--- src/rtl/handshake_rx_mux.sv ---
// Destination side of a multi-channel 4-phase req/ack crossing: per-channel
// synchronisers, capture FSMs and holding buffers, merged by a round-robin arbiter.
module handshake_rx_mux #(
  parameter int WIDTH       = 16,
  parameter int CHANNELS    = 4,
  parameter int SYNC_STAGES = 2,
  localparam int CHAN_W     = (CHANNELS > 1) ? $clog2(CHANNELS) : 1
) (
  input  logic                      clk,
  input  logic                      rst_n,
  input  logic [CHANNELS-1:0]       src_req,
  input  logic [CHANNELS*WIDTH-1:0] src_data,
  output logic [CHANNELS-1:0]       src_ack,
  output logic                      out_valid,
  input  logic                      out_ready,
  output logic [WIDTH-1:0]          out_data,
  output logic [CHAN_W-1:0]         out_chan
);

  // state   | meaning
  // IDLE    | no word held, ack low, waiting for req_s
  // HOLD    | word in buffer, ack high, requesting the arbiter
  // RELEASE | word delivered, ack high, waiting for req_s to fall
  typedef enum logic [1:0] {ST_IDLE, ST_HOLD, ST_RELEASE} state_t;

  logic [SYNC_STAGES-1:0] r_sync [CHANNELS];
  logic [WIDTH-1:0]       r_buf  [CHANNELS];
  state_t                 r_state [CHANNELS];
  state_t                 w_next  [CHANNELS];
  logic [CHANNELS-1:0]    r_ack;
  logic [CHANNELS-1:0]    w_req_s;
  logic [CHANNELS-1:0]    w_pend;
  logic [CHANNELS-1:0]    w_grant;
  logic [CHAN_W-1:0]      r_ptr;
  logic [CHAN_W-1:0]      w_gidx;
  logic [CHAN_W-1:0]      w_ptr_next;
  logic                   w_any;
  logic                   w_load;
  logic                   w_fire;
  logic                   r_valid;
  logic [WIDTH-1:0]       r_data;
  logic [CHAN_W-1:0]      r_chan;
  int                     w_idx;

  always_comb begin
    for (int i = 0; i < CHANNELS; i++) begin
      w_req_s[i] = r_sync[i][SYNC_STAGES-1];
      w_pend[i]  = (r_state[i] == ST_HOLD);
    end
  end

  // Round-robin search starting at r_ptr; first pending channel wins.
  always_comb begin
    w_any  = 1'b0;
    w_gidx = '0;
    w_idx  = 0;
    for (int k = 0; k < CHANNELS; k++) begin
      w_idx = int'(r_ptr) + k;
      if (w_idx >= CHANNELS) w_idx = w_idx - CHANNELS;
      if (!w_any && w_pend[w_idx]) begin
        w_any  = 1'b1;
        w_gidx = CHAN_W'(w_idx);
      end
    end
  end

  assign w_load     = !r_valid || out_ready;
  assign w_fire     = w_load && w_any;
  assign w_ptr_next = (w_gidx == CHAN_W'(CHANNELS - 1)) ? '0 : w_gidx + 1'b1;

  always_comb begin
    for (int i = 0; i < CHANNELS; i++) begin
      w_grant[i] = w_fire && (w_gidx == CHAN_W'(i));
    end
  end

  always_comb begin
    for (int i = 0; i < CHANNELS; i++) begin
      w_next[i] = r_state[i];
      case (r_state[i])
        ST_IDLE:    if (w_req_s[i]) w_next[i] = ST_HOLD;
        ST_HOLD:    if (w_grant[i]) w_next[i] = w_req_s[i] ? ST_RELEASE : ST_IDLE;
        ST_RELEASE: if (!w_req_s[i]) w_next[i] = ST_IDLE;
        default:    w_next[i] = ST_IDLE;
      endcase
    end
  end

  always_ff @(posedge clk or negedge rst_n) begin
    if (!rst_n) begin
      for (int i = 0; i < CHANNELS; i++) begin
        r_sync[i]  <= '0;
        r_buf[i]   <= '0;
        r_state[i] <= ST_IDLE;
      end
      r_ack <= '0;
    end else begin
      for (int i = 0; i < CHANNELS; i++) begin
        r_sync[i]  <= {r_sync[i][SYNC_STAGES-2:0], src_req[i]};
        r_state[i] <= w_next[i];
        r_ack[i]   <= (w_next[i] != ST_IDLE);
        if (r_state[i] == ST_IDLE && w_req_s[i]) r_buf[i] <= src_data[i*WIDTH +: WIDTH];
      end
    end
  end

  // Output register: reloads whenever empty or being consumed this edge.
  always_ff @(posedge clk or negedge rst_n) begin
    if (!rst_n) begin
      r_valid <= 1'b0;
      r_data  <= '0;
      r_chan  <= '0;
      r_ptr   <= '0;
    end else if (w_load) begin
      if (w_any) begin
        r_valid <= 1'b1;
        r_data  <= r_buf[w_gidx];
        r_chan  <= w_gidx;
        r_ptr   <= w_ptr_next;
      end else begin
        r_valid <= 1'b0;
      end
    end
  end

  assign src_ack   = r_ack;
  assign out_valid = r_valid;
  assign out_data  = r_data;
  assign out_chan  = r_chan;

endmodule

--- config.mk ---
export PLATFORM = asap7
export DESIGN_NAME = handshake_rx_mux
export DESIGN_NICKNAME = d
export VERILOG_FILES = /design/src/rtl/handshake_rx_mux.sv
export SDC_FILE = /design/constraint.sdc
export NUM_CORES = 1
export LEC_CHECK = 0
export ABC_CLOCK_PERIOD_IN_PS = 490
export BUFFER_PORTS_ARGS = -buffer_cell BUFx2_ASAP7_75t_R
export CAP_MARGIN = 25
export CORE_ASPECT_RATIO = 1.5
export CORE_MARGIN = 0.75
export CORE_UTILIZATION = 55
export CORNER = WC
export DETAILED_ROUTE_END_ITERATION = 16
export GPL_TIMING_DRIVEN = 0
export HOLD_SLACK_MARGIN = 5.0
export PLACE_DENSITY = 0.82
export SYNTH_ARGS = -nofsm -noshare
export SYNTH_HDL_FRONTEND = slang
export SYNTH_SLANG_ARGS = --single-unit
--- constraint.sdc ---
# times in ps, capacitances in fF
create_clock -name clk -period 490 [get_ports clk]
set_input_delay 49 -clock clk [delete_from_list [all_inputs] [get_ports clk]]
set_output_delay 49 -clock clk [all_outputs]
set_load 2 [all_outputs]
--- asap7_excerpts/config.mk ---
# From asap7/config.mk (excerpt)
# A value set with ?= is a default, which the design's own settings replace.
export DONT_USE_CELLS          = *x1p*_ASAP7* *xp*_ASAP7*
export DONT_USE_CELLS          += SDF* ICG*
export IO_PLACER_H             ?= M4
export IO_PLACER_V             ?= M5
export PLACE_DENSITY ?= 0.60
export MIN_ROUTING_LAYER       ?= M2
export MIN_CLK_ROUTING_LAYER   ?= M4
export MAX_ROUTING_LAYER       ?= M7
--- asap7_excerpts/tech.lef ---
# From asap7/lef/asap7_tech_1x_201209.lef (excerpt)
LAYER M2
  TYPE ROUTING ;
  DIRECTION HORIZONTAL ;
  WIDTH 0.018 ;
  PITCH 0.045 0.036 ;
END M2
LAYER M3
  TYPE ROUTING ;
  DIRECTION VERTICAL ;
  PITCH 0.036 ;
  WIDTH 0.018 ;
END M3
LAYER M4
  TYPE ROUTING ;
  DIRECTION HORIZONTAL ;
  PITCH 0.048 ;
  WIDTH 0.024 ;
END M4
LAYER M5
  TYPE ROUTING ;
  DIRECTION VERTICAL ;
  PITCH 0.048 ;
  WIDTH 0.024 ;
END M5
LAYER M6
  TYPE ROUTING ;
  DIRECTION HORIZONTAL ;
  PITCH 0.064 ;
  WIDTH 0.032 ;
END M6
LAYER M7
  TYPE ROUTING ;
  DIRECTION VERTICAL ;
  PITCH 0.064 ;
  WIDTH 0.032 ;
  TYPE ROUTING ;
  DIRECTION VERTICAL ;
END M7
# From asap7/lef/asap7sc7p5t_28_R_1x_220121a.lef (excerpt)
SITE asap7sc7p5t
  CLASS CORE ;
  SIZE 0.054 BY 0.270 ;
END asap7sc7p5t
--- asap7_excerpts/setRC.tcl ---
# From asap7/setRC.tcl (excerpt)
# kohm/um and fF/um, for estimates until the routed wires are extracted.
set_layer_rc -layer M2 -resistance 4.62311E-02 -capacitance 1.84542E-01
set_layer_rc -layer M3 -resistance 3.63251E-02 -capacitance 1.53955E-01
set_layer_rc -layer M4 -resistance 2.03083E-02 -capacitance 1.89434E-01
set_layer_rc -layer M5 -resistance 1.93005E-02 -capacitance 1.71593E-01
set_layer_rc -layer M6 -resistance 1.18619E-02 -capacitance 1.76146E-01
set_layer_rc -layer M7 -resistance 1.25311E-02 -capacitance 1.47030E-01
set_wire_rc -signal -resistance 3.23151E-02 -capacitance 1.73323E-01
set_wire_rc -clock -resistance 5.13971E-02 -capacitance 1.44549E-01
--- asap7_excerpts/cells.lib ---
/* Excerpt of the cell library that the flow read, with its values unchanged. It holds, for a
   selection of cell families, the type with the most total area after synthesis (run 1). Some cells
   of the worst setup path after synthesis (run 1) are included. Delay tables are given for some
   arcs of that path, cut to the rows and columns near its slews and loads. Of an arc's conditions,
   only those that set its delay on the path are kept. Units and nominal conditions, the same in
   each file, are given once. Everything else is left out. */
/* asap7/lib/NLDM/asap7sc7p5t_AO_RVT_SS_nldm_211120.lib.gz */
library (asap7sc7p5t_AO_RVT_SS_nldm_211120) {
  delay_model : table_lookup;
  capacitive_load_unit (1,ff);
  leakage_power_unit : "1pW";
  time_unit : "1ps";
  voltage_unit : "1V";
  nom_temperature : 100;
  nom_voltage : 0.63;
  operating_conditions (PVT_0P63V_100C) {
    process : 1;
    temperature : 100;
    voltage : 0.63;
  }
  lu_table_template (delay_template_7x7_x1) {
    variable_1 : input_net_transition;
    variable_2 : total_output_net_capacitance;
  }
  cell (AO21x1_ASAP7_75t_R) {
    area : 0.08748;
    leakage_power () {
      value : 1595.57;
    }
    pin (Y) {
      direction : output;
      function : "(A1 * A2) + (B)";
    }
    pin (A1) {
      direction : input;
      capacitance : 0.514506;
      rise_capacitance : 0.514506;
      fall_capacitance : 0.50706;
    }
    pin (A2) {
      direction : input;
      capacitance : 0.528252;
      rise_capacitance : 0.528014;
      fall_capacitance : 0.528252;
    }
    pin (B) {
      direction : input;
      capacitance : 0.529141;
      rise_capacitance : 0.525341;
      fall_capacitance : 0.529141;
    }
  }
  cell (AOI221x1_ASAP7_75t_R) {
    area : 0.20412;
    pin (Y) {
      direction : output;
      function : "(!A1 * !B1 * !C) + (!A1 * !B2 * !C) + (!A2 * !B1 * !C) + (!A2 * !B2 * !C)";
      timing () {
        related_pin : "B1";
        timing_sense : negative_unate;
        timing_type : combinational;
        when : "(A1 * !A2 * B2 * !C)";
        cell_fall (delay_template_7x7_x1) {
          index_1 ("20, 40");
          index_2 ("1.44, 2.88, 5.76");
          values ( \
            "29.6752, 42.5772, 67.8615", \
            "36.5527, 49.2648, 74.58" \
          );
        }
      }
    }
    pin (A1) {
      direction : input;
      capacitance : 0.820883;
      rise_capacitance : 0.808829;
      fall_capacitance : 0.820883;
    }
    pin (A2) {
      direction : input;
      capacitance : 0.775728;
      rise_capacitance : 0.771825;
      fall_capacitance : 0.775728;
    }
    pin (B1) {
      direction : input;
      capacitance : 0.822134;
      rise_capacitance : 0.813827;
      fall_capacitance : 0.822134;
    }
    pin (B2) {
      direction : input;
      capacitance : 0.782233;
      rise_capacitance : 0.77932;
      fall_capacitance : 0.782233;
    }
    pin (C) {
      direction : input;
      capacitance : 0.816621;
      rise_capacitance : 0.816621;
      fall_capacitance : 0.814927;
    }
  }
}
/* asap7/lib/NLDM/asap7sc7p5t_INVBUF_RVT_SS_nldm_220122.lib.gz */
library (asap7sc7p5t_INVBUF_RVT_SS_nldm_211120) {
  lu_table_template (delay_template_7x7_x1) {
    variable_1 : input_net_transition;
    variable_2 : total_output_net_capacitance;
  }
  cell (BUFx2_ASAP7_75t_R) {
    area : 0.0729;
    pin (Y) {
      direction : output;
      function : "A";
      timing () {
        related_pin : "A";
        timing_sense : positive_unate;
        timing_type : combinational;
        cell_rise (delay_template_7x7_x1) {
          index_1 ("20, 40, 80, 160");
          index_2 ("2.88, 5.76");
          values ( \
            "35.1704, 44.8399", \
            "41.9959, 51.6744", \
            "52.3365, 62.1418", \
            "66.7068, 76.5867" \
          );
        }
      }
    }
    pin (A) {
      direction : input;
      capacitance : 0.5065;
      rise_capacitance : 0.5065;
      fall_capacitance : 0.506375;
    }
  }
  cell (INVx1_ASAP7_75t_R) {
    area : 0.04374;
    leakage_power () {
      value : 707.158;
    }
    pin (Y) {
      direction : output;
      function : "!A";
      timing () {
        related_pin : "A";
        timing_sense : negative_unate;
        timing_type : combinational;
        cell_rise (delay_template_7x7_x1) {
          index_1 ("40, 80, 160");
          index_2 ("1.44, 2.88, 5.76");
          values ( \
            "26.8262, 36.9058, 55.3468", \
            "36.0015, 49.924, 70.5385", \
            "47.861, 67.3146, 96.2208" \
          );
        }
      }
    }
    pin (A) {
      direction : input;
      capacitance : 0.578766;
      rise_capacitance : 0.578766;
      fall_capacitance : 0.578112;
    }
  }
}
/* asap7/lib/NLDM/asap7sc7p5t_SEQ_RVT_SS_nldm_220123.lib */
library (asap7sc7p5t_SEQ_RVT_SS_nldm_220123) {
  lu_table_template (delay_template_7x7) {
    variable_1 : input_net_transition;
    variable_2 : total_output_net_capacitance;
  }
  cell (DFFASRHQNx1_ASAP7_75t_R) {
    area : 0.37908;
    leakage_power () {
      value : 4004.39;
    }
    pin (QN) {
      direction : output;
      function : "IQN";
      timing () {
        related_pin : "CLK";
        timing_sense : non_unate;
        timing_type : rising_edge;
        cell_fall (delay_template_7x7) {
          index_1 ("5, 10, 20");
          index_2 ("2.88, 5.76");
          values ( \
            "103.894, 124.444", \
            "105.75, 126.286", \
            "109.433, 129.978" \
          );
        }
      }
    }
    pin (CLK) {
      direction : input;
      capacitance : 0.433982;
      rise_capacitance : 0.433982;
      fall_capacitance : 0.433396;
    }
    pin (D) {
      direction : input;
      capacitance : 0.527811;
      rise_capacitance : 0.527811;
      fall_capacitance : 0.521693;
    }
    pin (RESETN) {
      direction : input;
      capacitance : 0.704025;
      rise_capacitance : 0.704025;
      fall_capacitance : 0.701066;
    }
    pin (SETN) {
      direction : input;
      capacitance : 1.02641;
      rise_capacitance : 1.02641;
      fall_capacitance : 1.0259;
    }
    ff (IQN,IQNN) {
      clear : "!SETN";
      clocked_on : "CLK";
      next_state : "!D";
      preset : "!RESETN";
    }
  }
}
/* asap7/lib/NLDM/asap7sc7p5t_SIMPLE_RVT_SS_nldm_211120.lib.gz */
library (asap7sc7p5t_SIMPLE_RVT_SS_nldm_211120) {
  lu_table_template (delay_template_7x7_x1) {
    variable_1 : input_net_transition;
    variable_2 : total_output_net_capacitance;
  }
  cell (AND3x1_ASAP7_75t_R) {
    area : 0.08748;
    leakage_power () {
      value : 1507.8;
    }
    pin (Y) {
      direction : output;
      function : "(A * B * C)";
      timing () {
        related_pin : "A";
        timing_sense : positive_unate;
        timing_type : combinational;
        cell_rise (delay_template_7x7_x1) {
          index_1 ("40, 80");
          index_2 ("0.72, 1.44");
          values ( \
            "42.2451, 48.0964", \
            "51.2541, 57.2655" \
          );
        }
      }
    }
    pin (A) {
      direction : input;
      capacitance : 0.548668;
      rise_capacitance : 0.547046;
      fall_capacitance : 0.548668;
    }
    pin (B) {
      direction : input;
      capacitance : 0.511133;
      rise_capacitance : 0.511133;
      fall_capacitance : 0.501984;
    }
    pin (C) {
      direction : input;
      capacitance : 0.510343;
      rise_capacitance : 0.510343;
      fall_capacitance : 0.499426;
    }
  }
  cell (NAND2x1_ASAP7_75t_R) {
    area : 0.08748;
    pin (Y) {
      direction : output;
      function : "(!A) + (!B)";
      timing () {
        related_pin : "B";
        timing_sense : negative_unate;
        timing_type : combinational;
        cell_rise (delay_template_7x7_x1) {
          index_1 ("80, 160");
          index_2 ("1.44, 2.88");
          values ( \
            "39.3122, 52.6255", \
            "53.0757, 71.5333" \
          );
        }
      }
    }
    pin (A) {
      direction : input;
      capacitance : 0.924899;
      rise_capacitance : 0.924899;
      fall_capacitance : 0.89242;
    }
    pin (B) {
      direction : input;
      capacitance : 0.924444;
      rise_capacitance : 0.924352;
      fall_capacitance : 0.924444;
    }
  }
  cell (NOR2x1_ASAP7_75t_R) {
    area : 0.08748;
    leakage_power () {
      value : 1352.53;
    }
    pin (Y) {
      direction : output;
      function : "(!A * !B)";
    }
    pin (A) {
      direction : input;
      capacitance : 0.940205;
      rise_capacitance : 0.913092;
      fall_capacitance : 0.940205;
    }
    pin (B) {
      direction : input;
      capacitance : 0.955654;
      rise_capacitance : 0.955654;
      fall_capacitance : 0.953931;
    }
  }
  cell (OR5x1_ASAP7_75t_R) {
    area : 0.11664;
    pin (Y) {
      direction : output;
      function : "(A) + (B) + (C) + (D) + (E)";
      timing () {
        related_pin : "E";
        timing_sense : positive_unate;
        timing_type : combinational;
        cell_rise (delay_template_7x7_x1) {
          index_1 ("10, 20");
          index_2 ("0.72, 1.44");
          values ( \
            "28.8486, 34.2646", \
            "32.668, 38.0553" \
          );
        }
      }
    }
    pin (A) {
      direction : input;
      capacitance : 0.483058;
      rise_capacitance : 0.483058;
      fall_capacitance : 0.480976;
    }
    pin (B) {
      direction : input;
      capacitance : 0.434739;
      rise_capacitance : 0.428503;
      fall_capacitance : 0.434739;
    }
    pin (C) {
      direction : input;
      capacitance : 0.433194;
      rise_capacitance : 0.425076;
      fall_capacitance : 0.433194;
    }
    pin (D) {
      direction : input;
      capacitance : 0.434474;
      rise_capacitance : 0.424912;
      fall_capacitance : 0.434474;
    }
    pin (E) {
      direction : input;
      capacitance : 0.47167;
      rise_capacitance : 0.461119;
      fall_capacitance : 0.47167;
    }
  }
}
After elaboration in Yosys (flattened, before gate mapping)
Index checks and enable logic that the tools add are counted.
Operators by class
  $add $sub $neg: 8
  multiply operators: 0
  divide/modulo/power cells: 0
  order comparisons: 9
  equal/unequal tests: 11
  shift operators: 0
  mux-type cells: 49
  bitwise logic cells: 1
  reduce and logical (&&, ||, !) cells: 27
Operators with widths (count)
  32-bit by 4-bit less-than comparator with 1-bit output (second input constant): 4
  32-bit two-way mux: 4
  2-bit two-way mux: 21
  16-bit binary-select mux with 2-bit select: 1
  16-bit two-way mux: 2
  2-bit one-hot mux with 3 select lines: 4
  1-bit two-way mux: 13
  2-bit == test (second input constant): 6
  3-bit >= comparator (second input constant): 4
  1-bit logical AND: 12
  3-bit by 3-bit subtractor with 4-bit output (second input constant): 3
  2-bit by 1-bit == test with 1-bit output (second input constant): 5
  2-bit logical NOT: 5
  1-bit binary-select mux with 2-bit select: 4
  2-bit nonzero test: 4
  2-bit by 2-bit adder with 3-bit output (second input constant): 2
  1-bit logical NOT: 4
  2-bit by 3-bit subtractor with 4-bit output (second input constant): 1
  2-bit by 1-bit adder with 3-bit output (second input constant): 1
  2-bit by 3-bit >= comparator with 1-bit output (second input constant): 1
  2-bit inverter with 3-bit output: 1
  2-bit by 1-bit adder with 2-bit output (second input constant): 1
  2-bit AND reduction: 1
  1-bit logical OR: 1
Storage, ports and cells
  bits in registers: 105
  bits in latches: 0
  RAM bits: 0
  ROM bits: 0
  input port bits: 71
  word-level logic and storage cells: 122
  memories: 0

Longest topological paths before layout
Gate-level depths: netlist (run 1).
  depth in word-level cells: 20
  depth in mapped cells: 8
  depth with buffers taken out: 6

Least setup slack after synthesis (run 1)
Ideal clock, no wire load.
  path type: flip-flop to flip-flop
  start: register r_ptr[1]
  end: register r_data[0] (netlist: out_data[0])
  library setup time: 34.7 ps
  arrival time: 428.0 ps
  setup slack: 27.3 ps
  stages on the path, launching flop included: 8
  path buffers: 1
  clock period less this slack: 462.7 ps
  cell sequence: DFFASRHQNx1 INVx1 AND3x1 AOI221x1 NAND2x1 BUFx2 AND4x1 OR5x1
On the way
  word-level cells in the longest chain between the ends: 19
  elaborated cells on any way between the ends: 46
RTL lines
  start, declared: RTL line 34  | logic [CHAN_W-1:0] r_ptr;
  start signal, assigned: RTL line 119  | r_ptr <= w_ptr_next;
  branches (longest 19 deep; another with 3-bit by 3-bit subtractor with 4-bit output)
  end signal, assigned: RTL line 117  | r_data <= r_buf[w_gidx];
  end, declared: RTL line 41  | logic [WIDTH-1:0] r_data;
Several ways; the timed one is not identified. The select of a mux whose other input is x is not followed.
A chain may end at the register's enable or synchronous reset.

Cells and area after synthesis (run 1), for the excerpt's cell types
Cells by type
  DFFASRHQNx1: count 105, total area 39.803 sq um
  AO21x1: count 81, total area 7.086 sq um
  NOR2x1: count 71, total area 6.211 sq um
  AND3x1: count 35, total area 3.062 sq um
  INVx1: count 56, total area 2.449 sq um
  BUFx2: count 31, total area 2.260 sq um
  AOI221x1: count 10, total area 2.041 sq um
  NAND2x1: count 8, total area 0.700 sq um
  OR5x1: count 4, total area 0.467 sq um
  other types (22): count 86, total area 9.769 sq um
  all cells: count 487, total area 73.848 sq um

Slew, load and delay along the worst setup path after synthesis (run 1)
Ideal clock, no wire load.
Start of the path
  path type: flip-flop to flip-flop
  launch clock arrival: 0.0 ps
Arc by arc
  DFFASRHQNx1: pins CLK -> QN, edge in and out rise -> fall, input transition 0.0 ps, load 2.89 fF, arc delay 102.1 ps, arrival at the output 102.1 ps
  INVx1: pins A -> Y, edge in and out fall -> rise, input transition 60.2 ps, load 2.01 fF, arc delay 36.2 ps, arrival at the output 138.3 ps
  AND3x1: pins A -> Y, edge in and out rise -> rise, input transition 44.2 ps, load 1.30 fF, arc delay 47.9 ps, arrival at the output 186.2 ps
  AOI221x1: pins B1 -> Y, edge in and out rise -> fall, input transition 29.2 ps, load 4.85 fF, arc delay 63.0 ps, arrival at the output 249.2 ps
  NAND2x1: pins B -> Y, edge in and out fall -> rise, input transition 108.4 ps, load 1.60 fF, arc delay 45.9 ps, arrival at the output 295.1 ps
  BUFx2: pins A -> Y, edge in and out rise -> rise, input transition 53.4 ps, load 5.37 fF, arc delay 53.9 ps, arrival at the output 348.9 ps
  AND4x1: pins B -> Y, edge in and out rise -> rise, input transition 44.2 ps, load 0.46 fF, arc delay 47.9 ps, arrival at the output 396.8 ps
  OR5x1: pins E -> Y, edge in and out rise -> rise, input transition 19.8 ps, load 0.53 fF, arc delay 31.1 ps, arrival at the output 428.0 ps
At the end point
  arrival time: 428.0 ps
  data required time: 455.3 ps
  setup slack: 27.3 ps

==> metrics.md, run 1 <==
| Metric | Value |
|---|---|
| Status | `finished clean` |
| Minimum clock period after layout | `485.4 ps` |
| Die W | `10.96 µm` |
| Critical path destination | `r_state[3]` |
| Clock skew | `7.647 ps` |
| Clock sinks | `105` |
| Final nets | `916` |
| Num rows | `52` |
| Complex-gate fraction of the synthesized area | `20.89%` |
| Place WS | `-30.71 ps` |
| Clock-pin slew on the worst setup and hold paths | `45 ps` |
| Aggregate global-route resource usage | `13.59%` |
| Detailed Routing Iterations Pass 1 | `4` |
| Fin area | `101.6 µm²` |
| Least-Margin Pin Slew | `218.0 ps` |
| Port Buffers | `93` |
| Simple-gate share of the synthesized area | `18.16%` |
| Endpoints failing setup | `0` |
| Cell variety after synth | `31` |
| Cts bufs inserted | `9` |
| Synthesized-area fraction occupied by adder cells | `0%` |
| Final period utilization | `99.06%` |
| First-pass GRT wire length | `2959 µm` |
| Combinational Power Share | `58.2%` |
| CP Cell Sequence | `INVx2, AND4x2, AOI221x1, NAND2x1, BUFx4f, AO32x1, AND2x2` |
| Share of power burned in registers | `33.1%` |
| Largest family of logic cells by synthesized area | `compound AO/OA/AOI/OAI gates` |
| Required time of the worst setup path | `561 ps` |
| Peak supply drop | `5.364 mV` |
| Share of cells above drive strength 1 | `39.41%` |
| WP data arrival | `556 ps` |
| Delay-heaviest family, CP | `simple AND/OR/NAND/NOR gates` |
| Cell area power density | `11980 nW/µm²` |
| Depth of the worst register-to-register path | `7` |
| Initial Utilization | `55.66%` |
| Antenna-violating nets left | `0` |
| DRC errors left | `0` |
| # Max-Cap Violations | `0` |
| WP buf/inv | `2` |
| R2R Path Start | `r_state[6]` |
| Mapped Area | `73.85 µm²` |
| Total grt overflow | `0` |
| Diode count | `0` |
| WL/cell | `2.003 µm` |
| Clock power frac | `8.7%` |
| Fmax | `2060 MHz` |
| Final WL | `1911 µm` |
| Vias | `6352` |
| FF-to-FF End | `r_state[3]` |
| Setup CP Type | `reg2reg` |
| Leak Pwr | `892.8 nW` |
| Fin. Hold Viols | `0` |
| Synth top area cells | `DFFASRHQNx1 (54%), AO21x1 (9.6%), NOR2x1 (8.4%), AND3x1 (4.1%), INVx1 (3.3%)` |
| Post-DR vias/cell | `6.658` |
| Max-slew headroom | `31.88%` |
| Worst Path Max Fanout | `10` |
| Critical Path End Type | `flop` |
| Final Max Tran Viols | `0` |
| DP Area | `88.89 µm²` |
| Die height | `15.69 µm` |
| Root Driver | `BUFx4` |
| Clock latency at the later pin of the worst-skew pair | `97 ps` |
| # H-tree levels | `3` |
| Xor and xnor fraction of the mapped netlist area | `0.2172%` |
| Internal reg-to-reg setup slack | `5 ps` |
| Net Sw Frac | `41.39%` |
| Die ar. | `172.0 µm²` |
| CP Depth | `7` |
| RSZ-0062 raised after global routing | `yes` |
| Largest net degree at the start of global routing | `40` |
| Worst Setup SP | `r_state[6]` |
| Util after Layout | `76.56%` |
| CTS max path bufs | `2` |
| Core area | `132.7 µm²` |
| Post-synth top area cell | `DFFASRHQNx1` |
| Switch Pwr | `0.5035 mW` |
| Hold Crit Class | `in2async` |
| First DRT Iteration DRCs | `121` |
| Seq/Total Area, Yosys | `53.90%` |
| Post-Layout Cell Count | `954` |
| Top-area cell type share of the netlist area | `53.90%` |
| Final worst setup slack | `4.595 ps` |
| Area growth, synth to finish | `37.55%` |
| Worst setup SP type | `flop` |
| Detail Placement HPWL | `1257 µm` |
| Slowest cell on crit path | `DFFASRHQNx1` |
| TritonCTS clock tree | `built` |
| Vias in the first global route | `6145` |
| Final GP Congestion | `0.6508` |
| Io pins | `94` |
| Synth warn | `1` |
| Internal | `0.7120 mW` |
| Max incr delay on CP | `114 ps` |
| #FFs+latches synth | `105` |
| Inst Count DP | `790` |
| Gate Count Post-Synth | `487` |
| Avg Cell Area, Syn | `0.1516 µm²` |
==> metrics by stage <==
step                      hold slack, ps  TNS (ps)  power, mW
after global routing               6.085    -7.340      1.250
after floorplan                    20.75         0     0.9379
after CTS                          5.231         0      1.183
after detailed placement           55.94    -356.3      1.060
final                              7.987         0      1.216
after global placement             55.70    -197.7      1.047
==> cell usage after synthesis, drive strengths merged <==
cell and n:
NOR2 71, XNOR2 1, AND2 10, OR4 1
OA21 12, DFFASRHQN 105, BUF 33, NAND2 9
OR2 4, AND3 35, OR5 4, AO221 7
TIEHI 1, AO21 81, AOI21 7, AOI221 10
AND4 14, OA211 9, OA22 1, INV 57
AO32 3, OAI21 2, AO22 6, AOI22 1
AOI211 3
==> kinds of logic (layout without fill, tap and decap cells) <==
kind of cell,after synthesis,after routing
XOR/XNOR,1,1
AO/OA/AOI/OAI,142,142
AND/OR/NAND/NOR,148,148
buffers and inverters,90,349
other,1,105
flip-flops,105,105
==> layout by cell type, fill, tap and decap left out, types with 10 or more instances in the layout <==
| cell type | n |
|---|---|
| AND4x1 | 13 |
| AOI221x1 | 10 |
| NOR2x1 | 71 |
| BUFx2 | 268 |
| DFFASRHQNx1 | 105 |
| TIEHIx1 | 105 |
| AO21x1 | 81 |
| INVx1 | 54 |
| OA21x2 | 12 |
| AND3x1 | 35 |
==> per-layer routing <==
metal / routed length (µm) / track usage (%) / up-vias
M1: - / - / 2263
M2: 513 / 26.36 / 3365
M3: 1086 / 32.40 / 618
M4: 226 / 2.621 / 106
M5: 86 / 4.101 / 0
M6: 0 / 0 / 0
M7: 0 / 0 / -
==> what timing repair did <==
action,in CTS,in global routing
hold buffers,140,2
resized for setup,0,11
hold endpoints to repair,100,2
endpoints found under the setup margin,23,20
setup buffers,3,4
pin swaps,0,4
cloned,0,0
==> power by group through the flow <==
stage	registers, mW	logic (mW)	clock network, mW
3_5_place_dp	0.407	0.653	0
4_1_cts	0.401	0.677	0.105
2_1_floorplan	0.392	0.546	0
5_1_grt	0.407	0.732	0.111
3_3_place_gp	0.406	0.641	0
6_report	0.403	0.708	0.106
==> worst min path at each step <==
| stage | end | slack (ps) | cells past startpoint |
|---|---|---|---|
| 6_report | r_state[5] | 8 | 4 |
| 3_5_place_dp | r_sync[0] | 56 | 1 |
| 4_1_cts | r_buf[15] | 5 | 3 |
| 3_3_place_gp | r_sync[2] | 56 | 1 |
| 5_1_grt | r_state[6] | 6 | 4 |
| 2_1_floorplan | out_chan[0] | 21 | 0 |
==> state kept, by name, indices dropped and copies added, names as in the netlist <==
signal,flops
out_chan,2
out_data,16
out_valid,1
r_buf,64
r_ptr,2
r_state,8
r_sync,8
src_ack,4
==> cell type report <==
type,instances,area [µm²]
inverter,57,2.537
clock inverter,3,0.2916
tap,104,3.033
buffer,32,2.493
tie,105,4.593
fill,552,31.10
sequential,105,39.80
multi-input combinational,291,29.06
clock buffer,13,1.341
timing repair buffer,244,18.43
==> worst min-delay path, stage by stage <==
cell	delay (ps)
BUFx2	19
BUFx2	24
BUFx4f	25
BUFx16f	34
No activity file was read; power rests on OpenSTA's default activity.
==> inputs of run 2 (changes only) <==
Settings changed: SETUP_SLACK_MARGIN set to 50.0.
==> metrics.md, run 2 (synthesis gave the netlist of run 1 again) <==
| Metric | Value |
|---|---|
| Status | `finished clean` |
| R2R Path Start | `r_ptr[1]` |
| Detailed Routing Iterations Pass 1 | `6` |
| Commonest non-fill, non-tap cells in the layout | `BUFx2 (280), DFFASRHQNx1 (105), TIEHIx1 (105)` |
| Die W | `10.96 µm` |
| Required time of the worst setup path | `560 ps` |
| Final GP Congestion | `0.6512` |
| Clock sinks | `105` |
| Die ar. | `172.0 µm²` |
| Diode count | `0` |
| Hold Crit Class | `in2reg` |
| Net Sw Frac | `40.84%` |
| Total grt overflow | `0` |
| FF-to-FF End | `out_data[0]` |
| # H-tree levels | `3` |
| Fmax | `2081 MHz` |
| Root Driver | `BUFx4` |
| RSZ-0062 raised after global routing | `yes` |
| Worst setup SP type | `flop` |
| Internal reg-to-reg setup slack | `10 ps` |
| TritonCTS clock tree | `built` |
| Share of cells above drive strength 1 | `42.13%` |
| Commonest non-fill, non-tap cell in the layout | `BUFx2` |
| Max reg flops | `64` |
| Top Layer Used | `M7` |
| Initial Utilization | `55.66%` |
| WL/cell | `2.000 µm` |
| Core area | `132.7 µm²` |
| Switch Pwr | `0.5368 mW` |
| Peak supply drop | `5.994 mV` |
| Clock skew | `8.743 ps` |
| Endpoints failing setup | `0` |
| M3 wire length | `1113 µm` |
| Util after Layout | `79.11%` |
| Hold path cells | `4` |
| Internal | `0.7767 mW` |
| Wl on M2 | `526 µm` |
| First DRT Iteration DRCs | `152` |
| Final period utilization | `98.06%` |
| Worst Setup SP | `r_ptr[1]` |
| Detail Placement HPWL | `1262 µm` |
| DP Area | `89.05 µm²` |
| Leak Pwr | `957.9 nW` |
| Clock-pin slew on the worst setup and hold paths | `48 ps` |
| Largest net degree at the start of global routing | `48` |
| DR WL M4 | `233 µm` |
| Final Max Tran Viols | `0` |
| Cell area power density | `12520 nW/µm²` |
| Largest register by flop count | `r_buf` |
| Clock power frac | `8.0%` |
| Fin area | `105.0 µm²` |
| Worst Path Max Fanout | `5` |
| Least-Margin Pin Slew | `114.9 ps` |
| Max-slew headroom | `64.08%` |
| Io pins | `94` |
| DRC errors left | `0` |
| CTS max path bufs | `2` |
| Die height | `15.69 µm` |
| Minimum clock period after layout | `480.5 ps` |
| Fin. Hold Viols | `0` |
| Share of power burned in registers | `30.5%` |
| Vias | `6556` |
| Depth of the worst register-to-register path | `8` |
| Antenna-violating nets left | `0` |
| Final WL | `1974 µm` |
| Final nets | `949` |
| Clock latency at the later pin of the worst-skew pair | `99 ps` |
| Num rows | `52` |
| Vias in the first global route | `6334` |
| Hold Crit Endpoint | `out_valid` |
| Hold Startpoint | `out_ready` |
| Aggregate global-route resource usage | `14.11%` |
| # Max-Cap Violations | `0` |
| Area growth, synth to finish | `42.13%` |
| Post-DR vias/cell | `6.642` |
| Port Buffers | `93` |
| Combinational Power Share | `61.6%` |
| Critical Path End Type | `flop` |
| Setup CP Type | `reg2reg` |
| Cts bufs inserted | `9` |
| Fill cell count | `564` |
| WP data arrival | `551 ps` |
| First-pass GRT wire length | `3067 µm` |
[run 2: changes by cell type in the layout (fill, tap and decap cells not counted), sizes merged]
cell	before	now
BUF	289	319
INV	60	63
[run 2: worst max path at each step]
stage,depth (start not counted),end
finish,8,out_data[0]
global route,8,out_data[0]
CTS,8,out_data[4]
detailed placement,7,out_data[4]
global placement,7,out_data[4]
floorplan,7,r_state[3]
[run 2: critical path: stages, from the launching register on]
cell and delay [ps]:
DFFASRHQNx1 118, INVx2 27, AND3x1 47, AOI221x1 61, NAND2x1 44, BUFx3 42
BUFx6f 29, AND4x1 45, OR5x1 39
[run 2: area by class of cell]
cell class,instances,area [µm²],share of cell area (%)
Buffer,33,3.018,2.875
Clock buffer,10,1.094,1.042
Clock inverter,6,0.5103,0.4862
Inverter,57,2.566,2.445
Multi-Input combinational cell,291,29.13,27.75
Sequential cell,105,39.80,37.92
Tap cell,104,3.033,2.889
Tie cell,105,4.593,4.376
Timing Repair Buffer,276,21.21,20.21
[run 2: per-layer routing]
metal,global-route usage [%],vias to the layer above
M1,-,2329
M4,2.412,108
M3,33.39,673
M2,27.79,3442
M7,0,-
M6,0,2
M5,4.484,2
[run 2: metrics by stage]
| stage | TNS (ps) | instances | power, mW | worst slack [ps] | hold WS (ps) |
|---|---|---|---|---|---|
| after CTS | 0 | 981 | 1.255 | 32.69 | 7.902 |
| final | 0 | 987 | 1.315 | 9.519 | 8.386 |
| after global routing | 0 | 987 | 1.348 | 4.913 | 5.768 |
| after floorplan | 0 | 591 | 0.9400 | 37.68 | 20.75 |
| after global placement | -139.9 | 788 | 1.049 | -14.96 | 55.72 |
| after detailed placement | -300.7 | 790 | 1.065 | -25.66 | 56.01 |
[run 2: timing repair]
item / in CTS / in global routing
cloned: 3 / 2
setup buffers: 30 / 4
pin swaps: 7 / 7
hold buffers: 142 / 0
gates resized for setup: 23 / 12
endpoints found under the hold margin: 126 / 0
setup endpoints to repair: 32 / 30
[run 2: power by group through the flow]
| stage | combinational, mW | clock [mW] | sequential [mW] |
|---|---|---|---|
| detailed placement | 0.658 | 0 | 0.407 |
| floorplan | 0.548 | 0 | 0.392 |
| global route | 0.834 | 0.109 | 0.405 |
| global placement | 0.642 | 0 | 0.407 |
| finish | 0.809 | 0.105 | 0.401 |
| CTS | 0.754 | 0.103 | 0.398 |
==> inputs of run 3 (changes only) <==
Settings changed: CTS_CLUSTER_SIZE set to 25, PLACE_DENSITY 0.82 to 0.86.
==> metrics.md, run 3 (synthesis gave the netlist of run 1 again) <==
| Metric | Value |
|---|---|
| Status | `finished clean` |
| Fin Setup TNS | `0 ps` |
| Root Driver | `BUFx4` |
| Final GP Congestion | `0.6176` |
| Commonest non-fill, non-tap cell in the layout | `BUFx2` |
| Slowest cell on crit path | `DFFASRHQNx1` |
| RSZ-0062 raised after global routing | `yes` |
| CP Cell Sequence | `INVx2, AND4x2, AOI221x1, NAND2x1, BUFx3, AND4x1, OR5x1` |
| Detailed Routing Iterations Pass 1 | `4` |
| Max incr delay on CP | `107 ps` |
| Diode count | `0` |
| Final period utilization | `98.66%` |
| WP data arrival | `557 ps` |
| Post-DR vias/cell | `6.728` |
| Final WL | `2004 µm` |
| Tot Pwr | `1.305 mW` |
| Largest register by flop count | `r_buf` |
| Die W | `10.96 µm` |
| Util after Layout | `78.70%` |
| Peak supply drop | `5.481 mV` |
| Delay-heaviest family, CP | `simple AND/OR/NAND/NOR gates` |
| Endpoints failing setup | `0` |
| Final nets | `936` |
| Clock latency at the later pin of the worst-skew pair | `101 ps` |
| Port Buffers | `93` |
| Initial Utilization | `55.66%` |
| # Max-Cap Violations | `0` |
| Die ar. | `172.0 µm²` |
| Die height | `15.69 µm` |
| CTS max path bufs | `2` |
| First-pass GRT wire length | `3073 µm` |
| Num rows | `52` |
| Minimum clock period after layout | `483.4 ps` |
| Max-slew headroom | `41.86%` |
| Max reg flops | `64` |
| Least-Margin Pin Slew | `186.1 ps` |
| Hold Crit Class | `in2reg` |
| Leak Pwr | `945.4 nW` |
| Share of cells above drive strength 1 | `41.26%` |
| First DRT Iteration DRCs | `218` |
| Cts bufs inserted | `9` |
| Clock sinks | `105` |
| Worst hold slack | `16.71 ps` |
| Commonest non-fill, non-tap cells in the layout | `BUFx2 (270), DFFASRHQNx1 (105), TIEHIx1 (105)` |
| Clock-pin slew on the worst setup and hold paths | `49 ps` |
| Io pins | `94` |
| Worst setup SP type | `flop` |
| Detail Placement HPWL | `1281 µm` |
| Worst Path Max Fanout | `6` |
| Critical Path End Type | `flop` |
| Aggregate global-route resource usage | `14.17%` |
| Clock skew | `8.447 ps` |
| Vias | `6553` |
| Antenna-violating nets left | `0` |
| Required time of the worst setup path | `563 ps` |
| Core area | `132.7 µm²` |
| DRC errors left | `0` |
| WL/cell | `2.057 µm` |
| Vias in the first global route | `6420` |
| Fin. Hold Viols | `0` |
| Cell area power density | `12490 nW/µm²` |
| Final Max Tran Viols | `0` |
| Inst Count DP | `791` |
| WP buf/inv | `2` |
| # H-tree levels | `3` |
| Fmax | `2069 MHz` |
| Total grt overflow | `0` |
| Post-Layout Cell Count | `974` |
| TritonCTS clock tree | `built` |
| Area growth, synth to finish | `41.40%` |
| Largest net degree at the start of global routing | `32` |
| Setup CP Type | `reg2reg` |
run 3: where the power goes:
part	leakage [nW]	internal (mW)	switching (mW)	total (mW)
Clock	29.2	0.0393	0.0719	0.111
Sequential	248	0.329	0.0754	0.404
Combinational	668	0.398	0.390	0.789
run 3: final timing paths:
check	start	endpoint	slack, ps	cells past startpoint
worst max-delay path	r_state[6]	out_data[5]	7	7
worst min-delay path	src_data[32]	r_buf[16]	17	3
worst max register to register	r_state[6]	out_data[5]	7	7
worst min register to register	r_sync[0]	r_sync[1]	62	1
max in group asynchronous	rst_n	r_buf[26]	341	7
min in group asynchronous	rst_n	r_buf[53]	26	5
run 3: per-layer routing:
metal / routed length (µm) / up-vias / part of all wire (%) / global-route usage [%]
M3: 1129 / 696 / 56 / 33.03
M5: 114 / 0 / 5.7 / 5.492
M4: 237 / 127 / 12 / 3.062
M7: 0 / - / 0 / 0
M2: 523 / 3427 / 26 / 26.95
M1: - / 2303 / - / -
M6: 0 / 0 / 0 / 0
run 3: final cells by class:
| type | instances | area [µm²] |
|---|---|---|
| timing repair buffer | 263 | 20.24 |
| tap | 104 | 3.033 |
| multi-input combinational | 291 | 29.19 |
| clock buffer | 10 | 1.123 |
| fill | 525 | 28.26 |
| buffer | 33 | 3.062 |
| clock inverter | 6 | 0.8165 |
| inverter | 57 | 2.566 |
| sequential | 105 | 39.80 |
| tie | 105 | 4.593 |
run 3: metrics by stage:
step,setup slack [ps],area [µm²]
2_1_floorplan,37.68,78.44
3_3_place_gp,-5.480,88.25
3_5_place_dp,-13.61,89.26
4_1_cts,27.79,103.7
5_1_grt,0.6026,104.4
6_report,6.567,104.4
run 3: worst register-to-register path, stage delays in order, from the launching register on:
cell         delay (ps)
DFFASRHQNx1         107
INVx2                38
AND4x2               70
AOI221x1             47
NAND2x1              71
BUFx3                52
AND4x1               45
OR5x1                30
run 3: repair_timing:
action | CTS | global route
setup buffers | 16 | 4
pin swaps | 14 | 12
gates resized for setup | 24 | 6
hold buffers | 142 | 2
cloned | 2 | 1
hold endpoints to repair | 95 | 25
endpoints found under the setup margin | 32 | 31
